File: src/rtl/i2c_master_arbiter_pkg.sv
// Shared command bits, arbiter state encoding and slot payload type for the
// two-port I2C master arbiter.
package i2c_master_arbiter_pkg;

  localparam logic [3:0] CMD_START = 4'b0001;
  localparam logic [3:0] CMD_WRITE = 4'b0010;
  localparam logic [3:0] CMD_READ  = 4'b0100;
  localparam logic [3:0] CMD_STOP  = 4'b1000;

  typedef enum logic [3:0] {
    ST_IDLE  = 4'b0001,
    ST_ISSUE = 4'b0010,
    ST_WAIT  = 4'b0100,
    ST_HOLD  = 4'b1000
  } arb_state_e;

  typedef struct packed {
    logic [3:0] cmd;
    logic [7:0] data;
  } arb_byte_t;

  function automatic logic has_stop(input logic [3:0] c);
    return (c & CMD_STOP) != 4'b0000;
  endfunction

endpackage

File: src/rtl/i2c_master_arbiter_slot.sv
// Per-port capture register: holds one pending byte request until the
// arbiter issues it to the master.
module i2c_arb_slot
  import i2c_master_arbiter_pkg::*;
(
  input  logic      clk,
  input  logic      rst_n,
  input  logic      load,
  input  logic      clear,
  input  arb_byte_t in_byte,
  output logic      valid,
  output arb_byte_t slot_byte
);

  // NOTE: the payload is reset as well as the valid bit, so nothing undefined
  // can ever be muxed onto the master bus.
  always_ff @(posedge clk or negedge rst_n) begin
    if (!rst_n) begin
      valid     <= 1'b0;
      slot_byte <= '0;
    end else if (clear) begin
      valid <= 1'b0;
    end else if (load && !valid) begin
      valid     <= 1'b1;
      slot_byte <= in_byte;
    end
  end

endmodule

File: src/rtl/i2c_master_arbiter.sv
// Two-port arbiter in front of the shared I2C master; holds the grant from the
// first byte to the STOP byte. Optional HOLD watchdog under I2C_ARB_WDOG_EN.
module i2c_master_arbiter
  import i2c_master_arbiter_pkg::*;
#(
  parameter int WDOG_CYCLES = 1_000_000
) (
  input  logic       clk,
  input  logic       rst_n,
  input  logic       req0,
  input  logic [3:0] cmd0,
  input  logic [7:0] dout0,
  output logic       done0,
  output logic [7:0] din0,
  input  logic       req1,
  input  logic [3:0] cmd1,
  input  logic [7:0] dout1,
  output logic       done1,
  output logic [7:0] din1,
  output logic       req,
  output logic [3:0] cmd,
  output logic [7:0] dout,
  input  logic       done,
  input  logic [7:0] din,
  output logic       busy,
  output logic       owner,
  output logic       wdog_err
);

  arb_state_e state, next_state;
  arb_byte_t  in0, in1, slot0, slot1, grant_byte;
  logic       valid0, valid1;
  logic       rr, issued_stop;
  logic       winner, grant_port, owner_valid;
  logic       issue_next, release_lock, wdog_expire;

  assign in0 = '{cmd: cmd0, data: dout0};
  assign in1 = '{cmd: cmd1, data: dout1};

  i2c_arb_slot u_slot0 (
    .clk       (clk),
    .rst_n     (rst_n),
    .load      (req0),
    .clear     (state == ST_ISSUE && !owner),
    .in_byte   (in0),
    .valid     (valid0),
    .slot_byte (slot0)
  );

  i2c_arb_slot u_slot1 (
    .clk       (clk),
    .rst_n     (rst_n),
    .load      (req1),
    .clear     (state == ST_ISSUE && owner),
    .in_byte   (in1),
    .valid     (valid1),
    .slot_byte (slot1)
  );

  // In IDLE the byte comes from the new winner, otherwise from the lock owner.
  assign winner      = (valid0 && valid1) ? rr : valid1;
  assign grant_port  = (state == ST_IDLE) ? winner : owner;
  assign grant_byte  = grant_port ? slot1 : slot0;
  assign owner_valid = owner ? valid1 : valid0;
  assign issue_next  = (next_state == ST_ISSUE);

  // NOTE: every signal written here gets a default first, so no path through
  // the case can leave one unassigned and infer a latch.
  always_comb begin
    next_state   = state;
    release_lock = 1'b0;
    unique case (state)
      ST_IDLE:  if (valid0 || valid1) next_state = ST_ISSUE;
      ST_ISSUE: next_state = ST_WAIT;
      ST_WAIT: begin
        if (done) begin
          if (issued_stop) begin
            next_state   = ST_IDLE;
            release_lock = 1'b1;
          end else begin
            next_state = ST_HOLD;
          end
        end
      end
      ST_HOLD: begin
        if (owner_valid) begin
          next_state = ST_ISSUE;
        end else if (wdog_expire) begin
          next_state   = ST_IDLE;
          release_lock = 1'b1;
        end
      end
      default: next_state = ST_IDLE;
    endcase
  end

  // NOTE: non-blocking assignments so every register here samples the
  // pre-edge values of the others, independent of statement order.
  always_ff @(posedge clk or negedge rst_n) begin
    if (!rst_n) begin
      state       <= ST_IDLE;
      req         <= 1'b0;
      cmd         <= '0;
      dout        <= '0;
      owner       <= 1'b0;
      busy        <= 1'b0;
      rr          <= 1'b0;
      issued_stop <= 1'b0;
    end else begin
      state <= next_state;
      req   <= issue_next;
      cmd   <= issue_next ? grant_byte.cmd  : 4'h0;
      dout  <= issue_next ? grant_byte.data : 8'h00;
      if (issue_next) issued_stop <= has_stop(grant_byte.cmd);
      if (state == ST_IDLE && issue_next) begin
        owner <= winner;
        busy  <= 1'b1;
      end
      if (release_lock) begin
        busy <= 1'b0;
        rr   <= ~owner;
      end
    end
  end

  assign done0 = done && (state == ST_WAIT) && !owner;
  assign done1 = done && (state == ST_WAIT) && owner;
  assign din0  = owner ? 8'h00 : din;
  assign din1  = owner ? din : 8'h00;

`ifdef I2C_ARB_WDOG_EN
  localparam int CNT_W = (WDOG_CYCLES > 1) ? $clog2(WDOG_CYCLES) : 1;
  logic [CNT_W-1:0] wdog_cnt;

  // A byte already waiting from the owner takes precedence over expiry.
  assign wdog_expire = (state == ST_HOLD) && !owner_valid &&
                       (wdog_cnt == CNT_W'(WDOG_CYCLES - 1));

  always_ff @(posedge clk or negedge rst_n) begin
    if (!rst_n) begin
      wdog_cnt <= '0;
      wdog_err <= 1'b0;
    end else begin
      if (state == ST_HOLD && next_state == ST_HOLD) wdog_cnt <= wdog_cnt + 1'b1;
      else                                           wdog_cnt <= '0;
      if (wdog_expire) wdog_err <= 1'b1;
    end
  end
`else
  assign wdog_expire = 1'b0;
  // Watchdog compiled out: the flag is constant low for any legal timeout.
  assign wdog_err    = (WDOG_CYCLES < 0);
`endif

endmodule

File: config.mk
export PLATFORM = asap7
export DESIGN_NAME = i2c_master_arbiter
export DESIGN_NICKNAME = d
export VERILOG_FILES = /design/src/rtl/i2c_master_arbiter_pkg.sv /design/src/rtl/i2c_master_arbiter_slot.sv /design/src/rtl/i2c_master_arbiter.sv
export SDC_FILE = /design/constraint.sdc
export NUM_CORES = 1
export LEC_CHECK = 0
export ABC_AREA = 1
export BUFFER_PORTS_ARGS = -buffer_cell BUFx3_ASAP7_75t_R
export CELL_PAD_IN_SITES_DETAIL_PLACEMENT = 2
export CELL_PAD_IN_SITES_GLOBAL_PLACEMENT = 2
export CORE_MARGIN = 1
export CORE_UTILIZATION = 40
export CORNER = TC
export CTS_BUF_LIST = BUFx4_ASAP7_75t_R BUFx8_ASAP7_75t_R
export DETAILED_ROUTE_END_ITERATION = 8
export MAX_ROUTING_LAYER = M5
export PLACE_DENSITY_LB_ADDON = 0.2
export SLEW_MARGIN = 20
export SYNTH_ARGS = -nofsm -noshare
export SYNTH_HDL_FRONTEND = slang
export SYNTH_SLANG_ARGS = --single-unit
File: constraint.sdc
# times in ps, capacitances in fF
create_clock -name clk -period 580 [get_ports clk]
set_clock_uncertainty 10 [all_clocks]
set_input_delay 58 -clock clk [delete_from_list [all_inputs] [get_ports clk]]
set_output_delay 58 -clock clk [all_outputs]
set_load 2 [all_outputs]
# After elaboration in Yosys (flattened, before gate mapping)
# Index checks and enable logic that the tools add are counted.
[totals]
register_bits = 47
in_bits = 37
out_inout_bits = 34
wordCells = 62
[classes]
n_eq_ne = 5
muxes = 22
n_bitwise = 3
reduce_logical = 18
[op_table]
columns = ["op", "count"]
rows = [
  ["$mux 8", 3],
  ["$mux 4", 5],
  ["$pmux 4 s4", 1],
  ["$mux 1", 12],
  ["$mux 12", 1],
  ["$logic_and 1x1->1", 9],
  ["$eq 4x2->1 const B", 2],
  ["$reduce_bool 2->1", 3],
  ["$eq 4x1->1 const B", 1],
  ["$eq 4x3->1 const B", 1],
  ["$eq 4x4->1 const B", 1],
  ["$reduce_and 2->1", 2],
  ["$logic_not 1->1", 3],
  ["$not 1->1", 3],
  ["$logic_or 1x1->1", 1],
]

# Longest topological paths before layout
# Gate-level depths: netlist of run 1.
[logic_depth]
depth_word = 7
ltp_mapped = 9
depth_no_buf = 7

# Cells and area by module
# Synthesis of run 1 repeated with hierarchy kept, for this count alone.
[unflattened]
cells_unflattened = 285
area_unflattened_um2 = 40.299
[modules_own_cells]
columns = ["module", "instances", "cells_per_inst", "area_per_inst_um2", "seq_area_each_um2"]
rows = [
  ["i2c_arb_slot", 2, 71, 10.235, 4.928],
  ["i2c_master_arbiter", 1, 143, 19.829, 7.582],
]

# Least setup slack after synthesis of run 1
# Ideal clock, no wire load.
[synth_path]
path_type = "register to register"
start = "register req (netlist name)"
end = "register cmd[1]"
setup_ps = 20.0
t_arrival_ps = 220.9
required_ps = 550.0
path_slack_ps = 329.1
path_stages_with_launch = 8
n_path_buf = 1
synth_period_minus_slack_ps = 250.9
path_cell_list = "DFFASRHQNx1 > INVx5 > NOR2x2 > NAND2x1 > OAI21x1 > BUFx8 > OAI21x1 > NOR2x2"
[synth_lines]
columns = ["item", "line", "text"]
rows = [
  ["end signal, assigned", "i2c_master_arbiter.sv:112", "cmd <= issue_next ? grant_byte.cmd : 4'h0;"],
  ["end, declared", "i2c_master_arbiter.sv:21", "output logic [3:0] cmd,"],
]

==> results of run 1 <==
-- registers in the layout, summed over array words and instances (netlist names) --
signal,cells
u_slot0.slot_byte,12
u_slot1.slot_byte,12
dout,8
cmd,4
state,3
busy,1
issued_stop,1
owner,1
req,1
rr,1
u_slot0.valid,1
u_slot1.valid,1
-- final timing paths --
kind | from | endpoint | slack, ps | depth (start not counted)
worst max register to register | owner$_DFFE_PN0P_ | issued_stop$_DFFE_PN0P_ | 233 | 4
min in group asynchronous | rst_n | dout[1]$_DFF_PN0_ | 6 | 1
worst min register to register | busy$_DFFE_PN0P_ | busy$_DFFE_PN0P_ | 48 | 1
worst min-delay path | dout1[2] | u_slot1.slot_byte[2]$_DFFE_PN0P_ | 5 | 3
max in group asynchronous | rst_n | state[0]$_DFF_PN1_ | 481 | 1
worst max-delay path | req$_DFF_PN0_ | done1 | 228 | 5
-- final cells by class --
class | count | share of cell area [%]
clock inverter | 1 | 0.148
multi-input combinational | 168 | 37.2
tap | 72 | 4.26
sequential | 46 | 35.4
clock buffer | 6 | 1.39
inverter | 46 | 4.47
tie | 47 | 4.17
timing repair buffer | 72 | 13.0
-- power groups by stage --
stage | clock [mW] | sequential, mW | combinational [mW]
CTS | 0.0524 | 0.171 | 0.302
global route | 0.0546 | 0.173 | 0.315
detailed placement | 0 | 0.173 | 0.301
global placement | 0 | 0.172 | 0.294
finish | 0.0517 | 0.170 | 0.298
floorplan | 0 | 0.164 | 0.274
-- metal layers --
metal	GRT usage, %	up-vias	wire (um)
M4	1.98	38	41
M3	13.4	102	371
M6	-	0	0
M1	-	993	-
M2	15.6	1373	330
M5	2.30	0	34
M7	-	-	0
-- per-stage QoR --
stage          area, um^2  worst slack (ps)
2_1_floorplan        41.9               329
3_3_place_gp         48.2               217
3_5_place_dp         48.5               229
4_1_cts              49.3               230
5_1_grt              49.3               219
6_report             49.3               228
-- cell usage after synthesis (all sizes together) --
cell and n:
AOI21 6, OR3 1, OAI21 41, NOR2 21
AO21 1, DFFASRHQN 46, AND2 29, TIELO 1
INV 46, NAND3 2, TIEHI 1, AO31 1
AND3 1, BUF 13, OAI22 1, NOR3 1
NAND2 63
-- kinds of logic (layout without fill, tap and decap cells) --
family | after synthesis | after routing | share of synthesized area (%)
simple gates | 118 | 118 | 31.0
compound gates | 50 | 50 | 14.9
flops | 46 | 46 | 43.6
buf+inv | 59 | 125 | 10.3
other cells | 2 | 47 | 0.219
-- critical path, stage by stage, from the launching register on --
cell and delay, ps:
DFFASRHQNx1 91, NAND2x2 33, NOR3x1 24, NAND2x1 32, NOR2x1 16, BUFx3 28
==> impl_metrics.py, run 1 <==
metrics = {
    "detailed_routing": {
        "dr_total_vias": 2506,
        "routed_wl_um": 778,
        "post_drt_via_cell_ratio": 5.47,
        "drc": 0,
        "dr.pass1.iters": 2,
        "wl_per_cell_um": 1.70,
        "drtAntennaViolNets": 0,
        "first_iter_violations": 17,
    },
    "floorplanning": {
        "fp.dieW_um": 12.0,
        "fp-row-count": 36,
        "initial_utilization_pct": 41.4,
        "core_area_um2": 96.6,
        "ios": 71,
        "fp.dieArea_um2": 144,
        "dieHeight_um": 12.0,
    },
    "cts": {
        "cts_setup_buffers": 0,
        "clk_pin_slew_ps": 28,
        "clk_latency_ps": 58,
        "cts_num_sinks": 46,
        "post_cts_resized": 0,
        "hold_buffers": 1,
        "cts_tree": "done",
        "cts-root-buf": "BUFx4",
        "htree_levels": 2,
        "cts_buffers": 5,
        "cts_buffer_depth": 2,
    },
    "final_layout": {
        "multi_input_area_um2": 18.3,
        "stdcell_count": 458,
        "seqCellArea_um2": 17.4,
        "synthToLayoutAreaGrowth_pct": 23.3,
        "antennaDiodeCount": 0,
        "layout_commonest_cell": "BUFx3",
        "n_fill_cell": 690,
        "post-route-util_pct": 51.0,
        "layout.nets": 423,
        "layout.cells.most_common_list": "69 x BUFx3, 48 x NAND2x1, 46 x DFFASRHQNx1, 46 x TIEHIx1, 42 x INVx1",
        "drive_gt1_share_pct": 37.3,
    },
    "run_status": {
        "status": "complete, no violations",
    },
    "sta": {
        "setup_viol": 0,
        "fin_crit_sh_pct": 60.8,
        "rsz0062_at_grt": "false",
        "tightestPinTransition_ps": 219,
        "hold_viol_final": 0,
        "min_period_ps": 352,
        "drv_slew": 0,
        "tns_ps": 0,
        "holdWs_ps": 5.39,
        "slew_headroom_pct": 31.5,
        "max_freq_mhz": 2840,
    },
    "power": {
        "power_uw": 520,
        "clockPowerShare_pct": 9.9,
        "seq_power_share_pct": 32.6,
        "p_sw_uw": 244,
        "leakagePower_nw": 34.4,
        "ir_drop_mv": 2.95,
        "p_int_uw": 276,
        "pwr_density_cell_mw_per_mm2": 10500,
        "swShare_pct": 47.0,
        "combinationalPowerShare_pct": 57.4,
    },
    "global_route": {
        "track_usage_pct": 8.86,
        "grt_pass1_vias": 2603,
        "grt_pass1_wl_mm": 1.28,
        "grt_max_degree": 47,
        "overflow": 0,
    },
    "synth": {
        "ys_seq_area_share_pct": 43.6,
        "yosysTopAreaCellShare_pct": 43.6,
        "ys_ff_latch": 46,
        "synth_area_um2": 40.0,
        "synthTopCellsByArea": "DFFASRHQNx1 44%, OAI21x1 12%, NAND2x1 11%, AND2x2 6.1%, NAND2x2 5.5%",
        "syn_avg_cell_area_um2": 0.145,
        "yosysUniqueCellTypes": 27,
        "synth_warnings": 1,
        "postSynthCellCount": 275,
        "synth_top_area_cell": "DFFASRHQNx1",
    },
    "worst_setup_path": {
        "start_kind": "register",
        "worst_ep_required_time_ps": 512,
        "crit_fanout": 4,
        "cp-end-kind": "output port",
        "cp.arrival_ps": 284,
        "worstSetupPathType": "register to output port",
    },
    "flow_run": {
        "drv_cap": 0,
    },
    "place": {
        "dpl.hpwl_um": 635,
        "place.gp.congestion": 0.579,
        "io_buffers": 69,
        "place_inst": 450,
    },
    "hold_path": {
        "hold_class": "input port to register",
    },
}
(Power assumes the default switching activity.)
==> run 2: changes to the inputs <==
--- a/config.mk
+++ b/config.mk
@@ -5,12 +5,12 @@
 export SDC_FILE = /design/constraint.sdc
 export NUM_CORES = 1
 export LEC_CHECK = 0
-export ABC_AREA = 1
+export ABC_AREA = 0
 export BUFFER_PORTS_ARGS = -buffer_cell BUFx3_ASAP7_75t_R
 export CELL_PAD_IN_SITES_DETAIL_PLACEMENT = 2
 export CELL_PAD_IN_SITES_GLOBAL_PLACEMENT = 2
 export CORE_MARGIN = 1
-export CORE_UTILIZATION = 40
+export CORE_UTILIZATION = 36
 export CORNER = TC
 export CTS_BUF_LIST = BUFx4_ASAP7_75t_R BUFx8_ASAP7_75t_R
 export DETAILED_ROUTE_END_ITERATION = 8
==> constraint.sdc (replaced) <==
# times in ps, capacitances in fF
create_clock -name clk -period 330 [get_ports clk]
set_clock_uncertainty 10 [all_clocks]
set_input_delay 33 -clock clk [delete_from_list [all_inputs] [get_ports clk]]
set_output_delay 33 -clock clk [all_outputs]
set_load 2 [all_outputs]
==> impl_metrics.py, run 2 <==
metrics = {
    "worst_setup_path": {
        "worstPathCellList": "INVx1, AND5x1, AND2x2, BUFx3",
        "cp_slowest_stage_delay_ps": 90,
        "start_kind": "register",
        "worst_ep_required_time_ps": 287,
        "path_delay_family": "flip-flops",
        "worstSetupPathType": "register to output port",
        "crit_slowest_cell": "DFFASRHQNx1",
        "crit_buf_inv": 2,
        "crit_fanout": 7,
        "cp-end-kind": "output port",
        "cp.arrival_ps": 270,
    },
    "power": {
        "pwr_density_cell_mw_per_mm2": 18800,
        "leakagePower_nw": 33.3,
        "ir_drop_mv": 4.60,
    },
    "synth": {
        "synth_area_um2": 36.3,
        "synth_top_area_cell": "DFFASRHQNx1",
        "ys_seq_area_share_pct": 48.0,
        "yosysUniqueCellTypes": 32,
        "synth_compound_area_share_pct": 24.1,
        "ys_ff_latch": 46,
        "synthTopCellsByCount": "47 x INVx1, 46 x DFFASRHQNx1, 22 x AND2x2, 20 x OA21x2, 15 x OR3x1",
        "yosys.area_share.adder_pct": 0,
        "synth_warnings": 1,
        "yosysTopAreaCellShare_pct": 48.0,
        "synth_xor_area_share_pct": 0.441,
        "synthTopCellsByArea": "DFFASRHQNx1 48%, INVx1 5.7%, OA21x2 5.6%, AND2x2 5.3%, AOI211x1 5.3%",
        "synth_simple_gate_area_share_pct": 16.6,
        "synth.most_common_cell": "INVx1",
        "ys.flop_type": "DFFASRHQNx1",
        "postSynthCellCount": 246,
        "async_flop_share_pct": 100,
        "synth_comb_area_leader": "compound AO/OA/AOI/OAI gates",
        "syn_avg_cell_area_um2": 0.148,
    },
    "final_layout": {
        "post-route-util_pct": 48.7,
        "reg_top3": "u_slot0.slot_byte: 12 flops, u_slot1.slot_byte: 12 flops, dout: 8 flops",
        "layout.cells.most_common_list": "73 x BUFx3, 47 x INVx1, 46 x DFFASRHQNx1, 46 x TIEHIx1, 22 x AND2x2",
        "drive_gt1_share_pct": 48.0,
        "layout_commonest_cell": "BUFx3",
        "antennaDiodeCount": 0,
        "stdcell_count": 447,
        "layout.nets": 411,
        "synthToLayoutAreaGrowth_pct": 30.2,
        "n_fill_cell": 662,
    },
    "sta": {
        "fin_ws_ps": 17.3,
        "tns_ps": 0,
        "tightestPinTransition_ps": 144,
        "hold_viol_final": 0,
        "holdWs_ps": 1.64,
        "setup_viol": 0,
        "max_freq_mhz": 3200,
        "drv_slew": 0,
        "slew_headroom_pct": 55.1,
        "min_period_ps": 313,
        "fin_crit_sh_pct": 94.8,
        "rsz0062_at_grt": "false",
    },
    "floorplanning": {
        "fp.dieW_um": 12.0,
        "fp.dieArea_um2": 145,
        "core_area_um2": 97.1,
        "dieHeight_um": 12.0,
        "ios": 71,
        "fp-row-count": 36,
        "initial_utilization_pct": 37.4,
    },
    "global_route": {
        "grt_max_degree": 47,
        "grt_pass1_vias": 2741,
        "overflow": 0,
        "grt_pass1_wl_mm": 1.33,
        "track_usage_pct": 9.14,
    },
    "detailed_routing": {
        "dr_total_vias": 2589,
        "routed-wl-m3_um": 450,
        "post_drt_via_cell_ratio": 5.79,
        "route.m4.wl_um": 38,
        "wl_m2_um": 284,
        "drc": 0,
        "routed_wl_um": 824,
        "dr.pass1.iters": 3,
        "drtAntennaViolNets": 0,
        "wl_per_cell_um": 1.84,
        "first_iter_violations": 86,
    },
    "place": {
        "io_buffers": 69,
        "place.gp.congestion": 0.529,
        "place_inst": 420,
        "dp_slack_ps": 35.8,
        "dpl.hpwl_um": 640,
    },
    "cts": {
        "cts-root-buf": "BUFx4",
        "cts_tree": "done",
        "htree_levels": 2,
        "cts_buffer_depth": 2,
        "cts_setup_buffers": 0,
        "cts_num_sinks": 46,
        "clk_latency_ps": 58,
        "clk_pin_slew_ps": 27,
        "cts_buffers": 5,
    },
    "run_status": {
        "status": "complete, no violations",
    },
    "flow_run": {
        "drv_cap": 0,
    },
    "hold_path": {
        "hold_class": "input port to register",
    },
}
-- run 2: cell types whose count changed after synthesis, moves of 6 or more --
| cell | change |
|---|---|
| NOR2x2 | -13 |
| AND3x1 | +12 |
| OA21x2 | +20 |
| NAND2x2 | -12 |
| NAND2x1 | -46 |
| NOR2x1 | -6 |
| OAI21x1 | -40 |
| AND2x2 | -6 |
| AO21x2 | +10 |
| OR3x1 | +15 |
| OA211x2 | +12 |
| AOI211x1 | +11 |
-- run 2: routing by layer --
layer,GRT usage (%),part of all wire [%]
M3,15.9,55
M5,3.14,6.2
M6,-,0
M2,13.0,34
M4,2.01,4.6
M7,-,0
-- run 2: worst reg2reg max path, stage delays in order (launching register included) --
cell         delay [ps]
DFFASRHQNx1          97
INVx1                31
OR3x1                41
OA21x2               51
INVx2                24
AND3x4               29
-- run 2: cell type report --
| type | count | area, um^2 | share of cell area, % |
|---|---|---|---|
| tie cells | 47 | 2.06 | 4.35 |
| repair buffers | 92 | 7.77 | 16.4 |
| clock buffers | 5 | 0.510 | 1.08 |
| multi-input cells | 132 | 14.9 | 31.6 |
| clock inverters | 3 | 0.248 | 0.524 |
| flip-flops and latches | 46 | 17.4 | 36.9 |
| well taps | 72 | 2.10 | 4.44 |
| inverters | 50 | 2.23 | 4.72 |
-- run 2: logic make-up (layout without fill, tap and decap cells) --
group	count (synthesis)	count (layout)
AOI/OAI and AO/OA	69	69
xor gates and xnor gates	1	1
buffers and inverters	66	150
DFF	46	46
other	2	47
and+or+nand+nor	62	62
-- run 2: report_power, final --
group	internal (mW)	leakage, nW	switching (mW)	total [mW]
sequential	0.260	7.92	0.0587	0.319
combinational	0.244	24.5	0.240	0.484
clock	0.0318	0.878	0.0560	0.0878
-- run 2: timing repair --
item,4_1_cts,5_1_grt
hold endpoints to repair,59,6
resized for setup,0,0
hold buffers,17,2
setup endpoints to repair,0,0
-- run 2: stage by stage --
step | cell area, um^2 | total power, mW
2_1_floorplan | 38.3 | 0.723
3_3_place_gp | 45.2 | 0.801
3_5_place_dp | 45.2 | 0.809
4_1_cts | 47.2 | 0.899
5_1_grt | 47.3 | 0.929
6_report | 47.3 | 0.891
-- run 2: final timing paths --
check                                             startpoint                          endpoint  slack, ps  cells after the start
max reg2reg                               state[0]$_DFF_PN1_                  cmd[3]$_DFF_PN0_         34                      5
max in group asynchronous                              rst_n                state[0]$_DFF_PN1_        235                      3
min in group asynchronous                              rst_n         u_slot0.valid$_DFFE_PN0P_         11                      3
max                                       state[2]$_DFF_PN0_                             done1         17                      4
min reg2reg                u_slot1.slot_byte[10]$_DFFE_PN0P_                  cmd[2]$_DFF_PN0_         47                      1
min                                                 dout0[4]  u_slot0.slot_byte[4]$_DFFE_PN0P_          2                      3
==> run 3: changes to the inputs <==
--- a/config.mk
+++ b/config.mk
@@ -9,7 +9,7 @@
 export BUFFER_PORTS_ARGS = -buffer_cell BUFx3_ASAP7_75t_R
 export CELL_PAD_IN_SITES_DETAIL_PLACEMENT = 2
 export CELL_PAD_IN_SITES_GLOBAL_PLACEMENT = 2
-export CORE_MARGIN = 1
+export CORE_MARGIN = 1.2
 export CORE_UTILIZATION = 36
 export CORNER = TC
 export CTS_BUF_LIST = BUFx4_ASAP7_75t_R BUFx8_ASAP7_75t_R
==> impl_metrics.py, run 3 (synthesis gave the netlist of run 2 again) <==
metrics = {
    "floorplanning": {
        "fp.dieW_um": 12.4,
        "fp.dieArea_um2": 155,
        "initial_utilization_pct": 37.4,
        "dieHeight_um": 12.4,
        "ios": 71,
        "core_area_um2": 97.1,
        "fp-row-count": 36,
    },
    "worst_setup_path": {
        "crit_fanout": 7,
        "crit_slowest_cell": "DFFASRHQNx1",
        "r2r_cells": 5,
        "crit_buf_inv": 2,
        "start_kind": "register",
        "worstSetupPathType": "register to output port",
        "worstPathCellList": "INVx1, AND5x1, AND2x2, BUFx3",
        "path_depth": 4,
        "worst_ep_required_time_ps": 287,
        "cp-end-kind": "output port",
        "path_delay_family": "flip-flops",
        "cp.arrival_ps": 272,
        "cp_slowest_stage_delay_ps": 91,
    },
    "sta": {
        "min_period_ps": 315,
        "tightestPinTransition_ps": 148,
        "drv_slew": 0,
        "fin_crit_sh_pct": 95.5,
        "rsz0062_at_grt": "false",
        "slew_headroom_pct": 53.9,
        "max_freq_mhz": 3170,
        "hold_viol_final": 0,
        "setup_viol": 0,
        "tns_ps": 0,
        "fin_ws_ps": 14.7,
    },
    "place": {
        "place.gp.congestion": 0.568,
        "dp_slack_ps": 38.3,
        "dpl.hpwl_um": 646,
        "io_buffers": 69,
    },
    "detailed_routing": {
        "post_drt_via_cell_ratio": 5.85,
        "routed-wl-m3_um": 432,
        "route.m4.wl_um": 46,
        "wl_m2_um": 297,
        "drtAntennaViolNets": 0,
        "wl_per_cell_um": 1.88,
        "routed_wl_um": 840,
        "dr_total_vias": 2619,
        "drc": 0,
        "dr.pass1.iters": 4,
        "first_iter_violations": 48,
    },
    "global_route": {
        "overflow": 0,
        "grt_max_degree": 45,
        "track_usage_pct": 8.78,
        "grt_pass1_vias": 2723,
        "grt_pass1_wl_mm": 1.32,
    },
    "cts": {
        "clk_latency_ps": 58,
        "htree_levels": 2,
        "cts_buffers": 5,
        "cts_tree": "done",
        "cts_setup_buffers": 0,
        "cts_num_sinks": 46,
        "clk_pin_slew_ps": 27,
        "post_cts_resized": 0,
        "cts-root-buf": "BUFx4",
        "cts_buffer_depth": 2,
    },
    "power": {
        "leakagePower_nw": 33.2,
        "ir_drop_mv": 4.93,
        "pwr_density_cell_mw_per_mm2": 18900,
    },
    "run_status": {
        "status": "complete, no violations",
    },
    "flow_run": {
        "drv_cap": 0,
    },
    "final_layout": {
        "layout.nets": 412,
        "antennaDiodeCount": 0,
        "synthToLayoutAreaGrowth_pct": 30.4,
        "reg_top3": "u_slot0.slot_byte: 12 flops, u_slot1.slot_byte: 12 flops, dout: 8 flops",
        "layout_commonest_cell": "BUFx3",
        "drive_gt1_share_pct": 48.1,
        "layout.cells.most_common_list": "72 x BUFx3, 47 x INVx1, 46 x DFFASRHQNx1, 46 x TIEHIx1, 22 x AND2x2",
    },
    "hold_path": {
        "whs_path_depth": 3,
        "hold_class": "input port to register",
    },
}
run 3: where the power goes:
| part | leakage (nW) | switching (mW) | internal [mW] |
|---|---|---|---|
| Combinational | 24.4 | 0.239 | 0.243 |
| Clock | 0.895 | 0.0553 | 0.0356 |
| Sequential | 7.92 | 0.0597 | 0.260 |
run 3: tightest hold or removal path, stage by stage:
cell	delay, ps
BUFx3	13
OR3x1	25
OA21x2	16
run 3: metal layers:
layer  share of wire [%]  up-vias  GRT usage (%)
M1                     -     1020              -
M2                    35     1420           13.4
M3                    51      118           14.3
M4                   5.5       61           1.86
M5                   7.6        0           3.30
M6                     0        0              -
M7                     0        -              -
run 3: path summary, 6_finish.rpt:
| check | start | endpoint | slack (ps) |
|---|---|---|---|
| min in group asynchronous | rst_n | dout[6]$_DFF_PN0_ | 7 |
| max reg2reg | state[0]$_DFF_PN1_ | cmd[3]$_DFF_PN0_ | 33 |
| max in group asynchronous | rst_n | state[0]$_DFF_PN1_ | 220 |
| max | state[2]$_DFF_PN0_ | done0 | 15 |
| min | dout0[5] | u_slot0.slot_byte[5]$_DFFE_PN0P_ | 1 |
| min reg2reg | u_slot1.slot_byte[10]$_DFFE_PN0P_ | cmd[2]$_DFF_PN0_ | 52 |
run 3: final cells by class:
cell class,instances,area (um^2)
Inverter,50,2.23
Timing Repair Buffer,93,7.83
Tie cell,47,2.06
Clock buffer,6,0.612
Sequential cell,46,17.4
Fill cell,665,49.7
Multi-Input combinational cell,132,14.9
Clock inverter,2,0.160
Tap cell,72,2.10
run 3: repair_timing:
| action | CTS | global route |
|---|---|---|
| setup endpoints to repair | 0 | 0 |
| endpoints found under the hold margin | 60 | 1 |
| hold buffers | 20 | 1 |
run 3: per-stage QoR:
| step | total power [mW] | cells | area, um^2 | hold slack [ps] | utilization (%) |
|---|---|---|---|---|---|
| finish | 0.893 | 448 | 47.4 | 1.32 | 48.8 |
| global route | 0.931 | 448 | 47.4 | 0.252 | 48.8 |
| CTS | 0.900 | 447 | 47.3 | 0.621 | 48.7 |
| detailed placement | 0.807 | 419 | 45.1 | 46.9 | 46.4 |
| global placement | 0.800 | 419 | 45.1 | 45.9 | 46.4 |
| floorplan | 0.723 | 291 | 38.3 | -3.67 | - |
